[src/rtl/phy_rx.sv]
// Two-lane receive PHY: per-lane deserialisation, comma alignment/lock and
// byte recovery. Data is only released while both lanes are locked.

module phy_rx_lane #(
  parameter logic [7:0] COMMA      = 8'hBC,
  parameter int         LOCK_COUNT = 4
) (
  input  logic       clk_8f,
  input  logic       reset,
  input  logic       din,
  output logic [7:0] nb,
  output logic       byte_stb,
  output logic       locked
);

  typedef enum logic [1:0] {
    SEARCH = 2'd0,
    COUNT  = 2'd1,
    LOCKED = 2'd2
  } state_t;

  localparam logic [3:0] LOCK_N = 4'(LOCK_COUNT);

  state_t     state_q, state_d;
  logic [7:0] sr_q, sr_d;
  logic [2:0] ph_q, ph_d;
  logic [3:0] cnt_q, cnt_d;
  logic       boundary;
  logic       is_comma;

  assign nb       = {sr_q[6:0], din};
  assign sr_d     = nb;
  assign boundary = (ph_q == 3'd7);
  assign is_comma = (nb == COMMA);
  assign locked   = (state_q == LOCKED);

  always_comb begin
    state_d  = state_q;
    ph_d     = ph_q;
    cnt_d    = cnt_q;
    byte_stb = 1'b0;
    // Phase only free-runs once an alignment has been chosen.
    if (state_q != SEARCH) begin
      ph_d = ph_q + 3'd1;
    end
    case (state_q)
      SEARCH: begin
        if (is_comma) begin
          ph_d    = 3'd0;
          cnt_d   = 4'd1;
          state_d = (LOCK_N == 4'd1) ? LOCKED : COUNT;
        end
      end
      COUNT: begin
        if (boundary) begin
          if (is_comma) begin
            cnt_d = cnt_q + 4'd1;
            if ((cnt_q + 4'd1) == LOCK_N) begin
              state_d = LOCKED;
            end
          end else begin
            cnt_d   = 4'd0;
            state_d = SEARCH;
          end
        end
      end
      LOCKED: begin
        // Alignment is frozen here; only a reset can drop lock.
        byte_stb = boundary && !is_comma;
      end
      default: begin
        state_d = SEARCH;
      end
    endcase
  end

  always_ff @(posedge clk_8f or posedge reset) begin
    if (reset) begin
      state_q <= SEARCH;
      sr_q    <= 8'h00;
      ph_q    <= 3'd0;
      cnt_q   <= 4'd0;
    end else begin
      state_q <= state_d;
      sr_q    <= sr_d;
      ph_q    <= ph_d;
      cnt_q   <= cnt_d;
    end
  end

endmodule

module phy_rx #(
  parameter logic [7:0] COMMA      = 8'hBC,
  parameter int         LOCK_COUNT = 4
) (
  input  logic       clk_8f,
  input  logic       reset,
  input  logic       data_in_0,
  input  logic       data_in_1,
  output logic [7:0] data_out_0,
  output logic       valid_out_0,
  output logic [7:0] data_out_1,
  output logic       valid_out_1,
  output logic       active_0,
  output logic       active_1,
  output logic       active
);

  logic [7:0] nb_0, nb_1;
  logic       stb_0, stb_1;
  logic       locked_0, locked_1;

  logic [7:0] data_0_q, data_0_d;
  logic [7:0] data_1_q, data_1_d;
  logic       valid_0_q, valid_0_d;
  logic       valid_1_q, valid_1_d;

  phy_rx_lane #(
    .COMMA     (COMMA),
    .LOCK_COUNT(LOCK_COUNT)
  ) u_lane_0 (
    .clk_8f  (clk_8f),
    .reset   (reset),
    .din     (data_in_0),
    .nb      (nb_0),
    .byte_stb(stb_0),
    .locked  (locked_0)
  );

  phy_rx_lane #(
    .COMMA     (COMMA),
    .LOCK_COUNT(LOCK_COUNT)
  ) u_lane_1 (
    .clk_8f  (clk_8f),
    .reset   (reset),
    .din     (data_in_1),
    .nb      (nb_1),
    .byte_stb(stb_1),
    .locked  (locked_1)
  );

  // A lane's bytes are dropped until the link as a whole is up.
  always_comb begin
    valid_0_d = stb_0 & locked_0 & locked_1;
    valid_1_d = stb_1 & locked_0 & locked_1;
    data_0_d  = valid_0_d ? nb_0 : data_0_q;
    data_1_d  = valid_1_d ? nb_1 : data_1_q;
  end

  always_ff @(posedge clk_8f or posedge reset) begin
    if (reset) begin
      data_0_q  <= 8'h00;
      data_1_q  <= 8'h00;
      valid_0_q <= 1'b0;
      valid_1_q <= 1'b0;
    end else begin
      data_0_q  <= data_0_d;
      data_1_q  <= data_1_d;
      valid_0_q <= valid_0_d;
      valid_1_q <= valid_1_d;
    end
  end

  assign data_out_0  = data_0_q;
  assign data_out_1  = data_1_q;
  assign valid_out_0 = valid_0_q;
  assign valid_out_1 = valid_1_q;
  assign active_0    = locked_0;
  assign active_1    = locked_1;
  assign active      = locked_0 & locked_1;

endmodule

[config.mk]
export PLATFORM = ihp-sg13g2
export DESIGN_NAME = phy_rx
export DESIGN_NICKNAME = d
export VERILOG_FILES = /design/src/rtl/phy_rx.sv
export SDC_FILE = /design/constraint.sdc
export NUM_CORES = 1
export LEC_CHECK = 0
export BUFFER_PORTS_ARGS = -buffer_cell sg13g2_buf_4
export CAP_MARGIN = 20
export CORE_MARGIN = 25
export CORE_UTILIZATION = 50
export CTS_CLUSTER_SIZE = 6
export DETAILED_ROUTE_END_ITERATION = 7
export PLACE_DENSITY = 0.82
export SLEW_MARGIN = 40
export SYNTH_ARGS = -nofsm -noshare
export SYNTH_HDL_FRONTEND = slang
export SYNTH_SLANG_ARGS = --single-unit
[constraint.sdc]
create_clock -name clk_8f -period 2.5 [get_ports clk_8f]
set_input_delay 0.125 -clock clk_8f [delete_from_list [all_inputs] [get_ports clk_8f]]
set_output_delay 0.125 -clock clk_8f [all_outputs]
set_load 0.02 [all_outputs]
==> reports/metrics.csv, run 1 <==
metric,value,unit
routed length on Metal3,2.288,mm
global-route wire length before repair,8.668,mm
cell chain of the critical path,dlygate4sd3_1 -> buf_4 -> nor2b_1 -> nand4_1 -> nand3_1 -> buf_1 -> mux2_1,
gpl congestion,0.4751,
"slowest stage delay, CP",0.37,ns
Synth cell types,25,
Final Hold Viols,0,
CTS Hold Bufs,2,
n_taps,0,
Die Area,18790,um2
clock network latency to the later pin of the worst-skew pair,0.23,ns
R2R setup slack,1.03,ns
Site Rows,22,
RSZ-0062 raised after global routing,no,
worst hold path class,primary input to asynchronous set/reset pin,
grt ovf,0,
Crit. Startpoint,data_in_1,
number of global-route vias before repair,1441,
"FF+latch count, synth",50,
RR Endpoint,data_out_1[4],
pwr dens,332.7,nW/um2
IO Port Bufs,24,
Clock power frac,21.0,%
largest net degree at the start of global routing,9,
Crit path depth,7,
num ports,25,
diode count,0,
final worst slack,0.9429,ns
Total Routing Usage GR,4.023,%
CTS buffer count,9,
final WL,5.332,mm
critical path required time,2.61,ns
max-fanout violation count,0,
skew final,0.002420,ns
MaxCap Viol Count,0,
share of post-route cells with drive strength above 1,16.07,%
DRT Pass-1 Iters,4,
Starting Density,52.75,%
Die Y,137.1,um
critical path buffer and inverter count,3,
Mapped Area,3790,um2
drt via density,6.214,
total power,1441,uW
Top delay family on crit path,simple AND/OR/NAND/NOR gates,
sw power,197.6,uW
fin. max-slew vios,0,
reg2reg path depth,5,
CP Capture Type,register,
clk root buf,buf_4,
Antenna Nets Post-Route,0,
Area growth syn-to-layout,14.31,%
CTS resizes,0,
FMAX,0.6422,GHz
Crit Path Category,primary input to register,
switch share,13.71,%
Mean Syn Cell Area,21.29,um2
worst-path fanout max,7,
Routed Metal4 length,4,um
Vias,1392,
Routed Metal2 length,3.039,mm
CTS tree,done,
Core ar.,7185,um2
post-synthesis instance total,178,
clock-pin slew on the worst setup and hold paths,0.05,ns
LEAKAGE,0.2056,uW
Yosys Warn Count,1,
setup TNS,0,ns
sequential share of power,75.5,%
cell at the slowest stage of the critical path,nand4_1,
Worst-Margin Slew,0.3893,ns
Iteration-0 DRC Markers,52,
crit path launch type,primary input,
Critical Path AT,1.67,ns
initial antenna violation count,0,
relative slew slack,84.48,%
clk buf depth,2,
peak supply drop,0.001873,V
Internal,1244,uW
Min Hold Slack,0.1813,ns
drc violations,0,
Gate power share,3.5,%
H-tree depth,3,
count of endpoints failing setup in the final report,0,
"worst slack, placed",1.062,ns
Final #Nets,224,
run status,"complete, no violations",
Post-DP HPWL,4.077,mm
Routed WL per cell,23.80,um
clock sink total,50,
"commonest non-fill, non-tap cells in the layout","dfrbpq_1 (50), buf_4 (33), o21ai_1 (22)",
sequential-to-total area share from yosys stat,64.63,%
post-route minimum period,1.557,ns
"most common cell after layout, fill and taps aside",dfrbpq_1,
reg-to-reg critical path startpoint,u_lane_1.sr_q[1],
Mapped Nets,182,
die width,137.1,um
postcts setup bufs,0,
final worst path period share,62.28,%
## registers in the layout (all words and copies together) (netlist names), 2 cells and up
register	count
u_lane_1.cnt_q	4
u_lane_1.state_q	2
u_lane_1.ph_q	3
u_lane_0.ph_q	3
u_lane_0.cnt_q	4
data_out_1	8
u_lane_0.state_q	2
u_lane_0.sr_q	7
u_lane_1.sr_q	7
data_out_0	8
## cell families after synthesis
family / Yosys count / share of synthesized area [%]
AND/OR/NAND/NOR: 54 / 13.21
flip-flops: 50 / 64.63
AO/OA/AOI/OAI: 37 / 9.280
buffers and inverters: 17 / 3.638
multiplexers: 16 / 7.708
XOR/XNOR: 4 / 1.532
## worst max path at each step
stage | endpoint
final | data_out_1[4]
after global routing | data_out_1[4]
after CTS | data_out_1[4]
after detailed placement | data_out_1[4]
after global placement | data_out_1[7]
after floorplan | data_out_0[0]
## metal layers
layer	track usage (%)	vias up	share of wire [%]
Metal5	0	-	0
Metal4	0	0	0.075
Metal3	6.432	2	43
Metal2	10.06	638	57
Metal1	-	752	-
## layout make-up
class	instances	area [um2]
repair buffers	35	446.3
inverters	13	70.76
clock buffers	9	130.6
multi-input cells	111	1203
flip-flops and latches	50	2449
clock inverters	6	32.66
fillers	350	2852
## cell usage after synthesis, drive strengths merged
| library cell | instances | area share [%] |
|---|---|---|
| and3 | 3 | 1.0 |
| nor2 | 8 | 1.5 |
| a22oi | 7 | 2.0 |
| a21oi | 7 | 1.7 |
| dfrbpq | 50 | 65 |
| nand2 | 11 | 2.1 |
| and2 | 2 | 0.48 |
| o21ai | 22 | 5.3 |
| inv | 13 | 1.9 |
| xor2 | 2 | 0.77 |
| mux2 | 16 | 7.7 |
| nor3 | 6 | 1.6 |
| a21o | 1 | 0.34 |
| nand2b | 3 | 0.72 |
| nand4 | 2 | 0.57 |
| or4 | 1 | 0.38 |
| and4 | 1 | 0.38 |
| buf | 4 | 1.8 |
| nor2b | 5 | 1.2 |
| nor4 | 1 | 0.57 |
| nand3 | 11 | 2.6 |
| xnor2 | 2 | 0.77 |
## worst reg2reg max path: stages, from the launching register on
cell	delay, ns
dfrbpq_1	0.20
nor2b_1	0.14
nand4_1	0.37
nand3_1	0.25
buf_1	0.20
mux2_1	0.19
## power groups by stage
stage	Sequential (uW)	Combinational (uW)	Clock [uW]
after detailed placement	1100	50.1	0
final	1090	51.1	302
after CTS	1090	52.5	312
after floorplan	1110	16.9	0
after global routing	1090	55.7	341
after global placement	1100	49.9	0
## metrics by stage
step,std cells,util [%],instance area (um2)
final,224,60.30,4333
after global routing,224,60.30,4333
after CTS,224,60.30,4333
after detailed placement,207,57.58,4137
after global placement,207,57.58,4137
after floorplan,178,-,3790
(Power assumes the default switching activity.)
==> run 2: changes to the inputs <==
ABC_AREA = 1   (was unset)
PLACE_DENSITY = 0.84   (was 0.82)
clock period = 1.4 ns   (was 2.5 ns; I/O delays follow)
==> run 2 against run 1 <==
Compared with the run above:
- combinational power rose to 9.9 times the previous value
- die area grew 4.1%
- highest routed layer unchanged
- count of clock-buffer cells in the layout did not move
- register-to-register slack got worse by 0.67 ns
- non-clock buffer count up 1
- utilization down 0.95 points
- hold slack got worse by 0.030 ns
- design area grew 6.3%
- sequential share of layout area is 3.4 points lower
==> reports/metrics.csv, run 2 <==
metric,value,unit,change
run status,"complete, no violations",,
CP Capture Type,register,,
crit path launch type,primary input,,
share of post-route cells with drive strength above 1,17.99,%,+1.9 points
RSZ-0062 raised after global routing,no,,
worst hold path class,primary input to asynchronous set/reset pin,,
Iteration-0 DRC Markers,72,,+38%
top-count cell post-synth,nand2_1,,
fin. max-slew vios,0,,unchanged
FMAX,0.8881,GHz,
MaxCap Viol Count,0,,unchanged
share of the synthesized area in the top cell type,60.73,%,-3.9 points
"commonest non-fill, non-tap cells in the layout","nand2_1 (68), dfrbpq_1 (50), inv_1 (39)",,
drc violations,0,,unchanged
clock sink total,50,,unchanged
initial antenna violation count,0,,unchanged
Area growth syn-to-layout,14.21,%,about the same
CTS tree,done,,
IO Port Bufs,24,,unchanged
final WL,5.881,mm,+10%
Critical Path AT,1.22,ns,-0.45 ns
clk root buf,buf_4,,
"FF+latch count, synth",50,,unchanged
Final #Nets,289,,+29%
drt via density,5.377,,-13%
diode count,0,,unchanged
max-fanout violation count,0,,unchanged
pwr dens,722.6,nW/um2,+120%
Total Routing Usage GR,4.456,%,+0.43 points
Die Area,19550,um2,+4.1%
"most common cell after layout, fill and taps aside",nand2_1,,
H-tree depth,3,,unchanged
die width,139.8,um,+2.0%
skew final,0.003255,ns,+0.0008349 ns
number of global-route vias before repair,1598,,+11%
total power,3329,uW,+130%
CTS resizes,0,,unchanged
n_taps,0,,unchanged
Placed Area,4411,um2,+6.6%
Yosys Warn Count,1,,unchanged
postcts setup bufs,0,,unchanged
"worst slack, placed",0.3737,ns,-0.6887 ns
cell area after layout,4607,um2,+6.3%
Mapped Nets,244,,+34%
Routed WL per cell,20.35,um,-15%
Crit Path Category,primary input to register,,
commonest cells in the netlist,"nand2_1 (68), dfrbpq_1 (50), inv_1 (33)",,
DRT Pass-1 Iters,4,,unchanged
Final Hold Viols,0,,unchanged
Core ar.,7762,um2,+8.0%
clock network latency to the later pin of the worst-skew pair,0.23,ns,about the same
Mapped Area,4033,um2,+6.4%
clk buf depth,2,,unchanged
LEAKAGE,0.2265,uW,+10%
Mean Syn Cell Area,16.81,um2,-21%
relative slew slack,91.66,%,+7.2 points
count of endpoints failing setup in the final report,0,,unchanged
CTS buffer count,9,,unchanged
post-synthesis instance total,240,,+35%
Worst-Margin Slew,0.2090,ns,-0.1802 ns
setup TNS,0,ns,unchanged
Antenna Nets Post-Route,0,,unchanged
gpl congestion,0.4957,,+4.3%
Starting Density,51.96,%,-0.79 points
critical path required time,1.50,ns,-1.11 ns
clock-pin slew on the worst setup and hold paths,0.05,ns,about the same
final worst path period share,80.43,%,
global-route wire length before repair,9.684,mm,+12%
peak supply drop,0.005765,V,+210%
Vias,1554,,+12%
final worst slack,0.2740,ns,-0.6690 ns
Die Y,139.8,um,+2.0%
grt ovf,0,,unchanged
Synth area leaders,"dfrbpq_1 (61%), nand2_1 (12%), nor2_1 (5.0%), inv_1 (4.5%), a21oi_1 (3.6%)",,
worst-path fanout max,8,,+1
ys flop type,dfrbpq_1,,
post-route minimum period,1.126,ns,
num ports,25,,unchanged
sequential-to-total area share from yosys stat,60.73,%,-3.9 points
Synth cell types,15,,-40%
Site Rows,23,,+4.5%
Synth area leader,dfrbpq_1,,
Post-DP HPWL,4.619,mm,+13%
largest net degree at the start of global routing,9,,unchanged
==> run 2: cell types whose count changed after synthesis, moves of 5 or more <==
cell / change
a21oi_1: +9
a22oi_1: -7
inv_1: +20
mux2_1: -13
mux2_2: +5
nand2_1: +57
nor2_1: +20
nor2_2: +6
nor3_1: -5
o21ai_1: -13
==> run 2: logic make-up (layout without fill, tap and decap cells) <==
logic type,Yosys count,after routing,share of synthesized area (%)
DFF,50,50,60.73
and+or+nand+nor,116,116,22.18
buffers and inverters,37,86,6.163
xor gates and xnor gates,4,4,1.439
muxes,8,8,3.869
AOI/OAI and AO/OA,25,25,5.623
==> run 2: routing by layer <==
layer   wire [um]  share of wire [%]  up-vias  track usage, %
Metal1          -                  -      876               -
Metal5          0                  0        -               0
Metal3       2409                 41       25           6.490
Metal4        135                2.3        0               0
Metal2       3335                 57      653           11.99
==> run 2: power breakdown <==
group / total [uW] / internal [uW] / switching [uW]
registers: 2270 / 2180 / 92.8
logic: 504 / 215 / 290
clock network: 550 / 250 / 300
==> run 2: final timing paths <==
| kind | startpoint | end | slack [ns] | cells past startpoint |
|---|---|---|---|---|
| min reg2reg | u_lane_1.sr_q[0] | u_lane_1.sr_q[1] | 0.22 | 0 |
| max in group asynchronous | reset | u_lane_1.state_q[0] | 0.86 | 4 |
| max reg2reg | u_lane_1.state_q[1] | data_out_0[1] | 0.36 | 7 |
| min in group clk_8f | u_lane_1.sr_q[0] | u_lane_1.sr_q[1] | 0.22 | 0 |
| min | reset | data_out_0[0] | 0.15 | 2 |
| max | data_in_0 | data_out_0[1] | 0.27 | 10 |
==> run 2: layout make-up <==
cell class / instances / area (um2)
multi-input combinational: 153 / 1335
sequential: 50 / 2449
inverter: 35 / 201.4
clock inverter: 6 / 32.66
fill: 388 / 3155
clock buffer: 9 / 130.6
timing repair buffer: 36 / 457.2
==> run 2: worst max-delay path, cell delays in order <==
cell           delay (ns)
dlygate4sd3_1        0.37
buf_4                0.08
inv_1                0.04
nand2_1              0.06
nor2_1               0.07
nand2_1              0.10
nand2_2              0.11
buf_1                0.17
nand2_1              0.09
o21ai_1              0.05
==> run 2: through the flow <==
stage                     util, %  hold slack, ns  cells
final                       59.35          0.1516    289
after detailed placement    56.83          0.1709    272
after CTS                   59.35          0.1608    289
after global routing        59.35          0.1649    289
after floorplan                 -          0.1022    240
after global placement      56.83          0.1694    272
==> run 2: repair_timing <==
item	CTS	global route
endpoints found under the setup margin	0	0
hold buffers	2	0
endpoints found under the hold margin	2	0
==> run 3: changes to the inputs <==
clock period = 1 ns   (was 1.4 ns; I/O delays follow)
==> run 3 against run 2 <==
Compared with the run above:
- highest routed layer unchanged
- cell count is 6.6% higher
- register-to-register slack worse by 0.30 ns
- critical path type is now register to register
- clock skew is 0.0030 ns higher
- largest cell class unchanged
- sequential power is 41% higher
==> reports/metrics.csv, run 3 (synthesized netlist as in run 2, its figures left out) <==
metric,value,unit,change
num ports,25,,unchanged
relative slew slack,90.38,%,-1.3 points
reg-to-reg critical path startpoint,u_lane_1.sr_q[0],,
Final #Nets,308,,+6.6%
H-tree depth,3,,unchanged
worst hold path class,primary input to register,,
CP Capture Type,register,,
largest net degree at the start of global routing,9,,unchanged
die width,139.8,um,unchanged
Routed WL per cell,19.71,um,-3.1%
clk buf depth,2,,unchanged
Vias,1653,,+6.4%
LEAKAGE,0.2148,uW,-5.2%
share of post-route cells with drive strength above 1,26.62,%,+8.6 points
pwr dens,975.7,nW/um2,+35%
MaxCap Viol Count,0,,unchanged
Min Hold Slack,0.01778,ns,-0.1338 ns
fin cells,308,,+6.6%
Starting Density,51.96,%,unchanged
clock sink total,50,,unchanged
peak supply drop,0.007344,V,+27%
gpl congestion,0.4946,,-0.22%
FMAX,1.059,GHz,
RSZ-0062 raised after global routing,yes,,
diode count,0,,unchanged
Die Area,19550,um2,unchanged
Post-DP HPWL,4.554,mm,-1.4%
cell at the slowest stage of the critical path,dfrbpq_1,,
Crit. Startpoint,u_lane_1.sr_q[0],,
n_taps,0,,unchanged
Routed Metal2 length,3.368,mm,+0.99%
fin. max-slew vios,0,,unchanged
CTS buffer count,9,,unchanged
initial antenna violation count,0,,unchanged
max-fanout violation count,0,,unchanged
Crit Path Category,register to register,,
"most common cell after layout, fill and taps aside",nand2_1,,
drt via density,5.367,,-0.19%
run status,"complete, no violations",,
global-route wire length before repair,9.900,mm,+2.2%
crit path launch type,register,,
routed length on Metal3,2.613,mm,+8.5%
Worst-Margin Slew,0.2411,ns,+0.03208 ns
count of endpoints failing setup in the final report,0,,unchanged
critical path required time,1.11,ns,-0.39 ns
grt ovf,0,,unchanged
CP dominant cell by count,nand2_2,,
drc violations,0,,unchanged
clk root buf,buf_4,,
Total Routing Usage GR,4.543,%,+0.087 points
Site Rows,23,,unchanged
placed cell count,284,,+4.4%
Area growth syn-to-layout,20.38,%,
Final Hold Viols,0,,unchanged
CTS tree,done,,
total power,4737,uW,+42%
Critical Path AT,1.06,ns,-0.16 ns
clock-pin slew on the worst setup and hold paths,0.05,ns,about the same
final worst path period share,94.47,%,
Iteration-0 DRC Markers,85,,+18%
DRT Pass-1 Iters,4,,unchanged
final worst slack,0.05532,ns,-0.2187 ns
cell chain of the critical path,inv_1 -> nand2_1 -> nor2_2 -> nand2_2 -> nand2_2 -> buf_1 -> mux2_2,,
final WL,6.072,mm,+3.2%
post-route minimum period,0.9447,ns,
IO Port Bufs,24,,unchanged
Hold Startpoint,data_in_0,,
Die Y,139.8,um,unchanged
worst-path fanout max,4,,-4
skew final,0.006205,ns,+0.002950 ns
"worst slack, placed",0.02191,ns,-0.3518 ns
Core ar.,7762,um2,unchanged
"slowest stage delay, CP",0.19,ns,-0.18 ns
Antenna Nets Post-Route,0,,unchanged
clock network latency to the later pin of the worst-skew pair,0.23,ns,about the same
number of global-route vias before repair,1705,,+6.7%
Routed Metal4 length,90,um,-33%
"commonest non-fill, non-tap cells in the layout","nand2_1 (57), dfrbpq_1 (43), inv_1 (38)",,
==> run 3: changes by cell type in the layout (fill, tap and decap cells not counted), sizes merged <==
cell,before,now
buf,43,62
==> run 3: repair_timing <==
item	4_1_cts	5_1_grt
hold endpoints to repair	2	0
gates resized for setup	1	26
setup endpoints to repair	3	27
pin swaps	0	7
setup buffers	0	7
hold buffers	2	0
==> run 3: critical path, delay by kind of cell, from the launching register on <==
| kind | cells | cell delay (ns) |
|---|---|---|
| muxes | 1 | 0.18 |
| buffers and inverters | 2 | 0.15 |
| and+or+nand+nor | 4 | 0.31 |
| DFF | 1 | 0.19 |
==> run 3: power by group <==
part	switching [uW]	internal, uW
Sequential	128	3070
Combinational	425	345
Clock	422	349
==> run 3: metrics by stage <==
step	utilization, %	instance area, um2	setup TNS [ns]
floorplan	-	4035	0
global placement	58.18	4516	0
detailed placement	58.18	4516	0
CTS	60.73	4714	0
global route	62.55	4855	-0.1432
finish	62.55	4855	0
==> run 3: final timing paths <==
| path | cells past startpoint | slack (ns) | end |
|---|---|---|---|
| max in group asynchronous | 4 | 0.57 | data_out_0[2] |
| worst min register to register | 0 | 0.22 | u_lane_0.sr_q[6] |
| worst max-delay path | 7 | 0.06 | data_out_1[5] |
| worst max register to register | 7 | 0.06 | data_out_1[5] |
| worst min-delay path | 3 | 0.02 | data_out_0[0] |
| min in group asynchronous | 2 | 0.06 | u_lane_1.sr_q[0] |
==> run 3: layer usage <==
metal	share of wire, %	track usage (%)	vias up
Metal1	-	-	917
Metal2	55	11.28	715
Metal3	43	7.339	21
Metal4	1.5	0	0
Metal5	0	0	-
==> run 3: final cells by class <==
type,count,area [um2]
flip-flops and latches,50,2462
clock inverters,6,32.66
multi-input cells,153,1397
repair buffers,55,629.6
clock buffers,9,130.6
fillers,377,2907
inverters,35,203.2
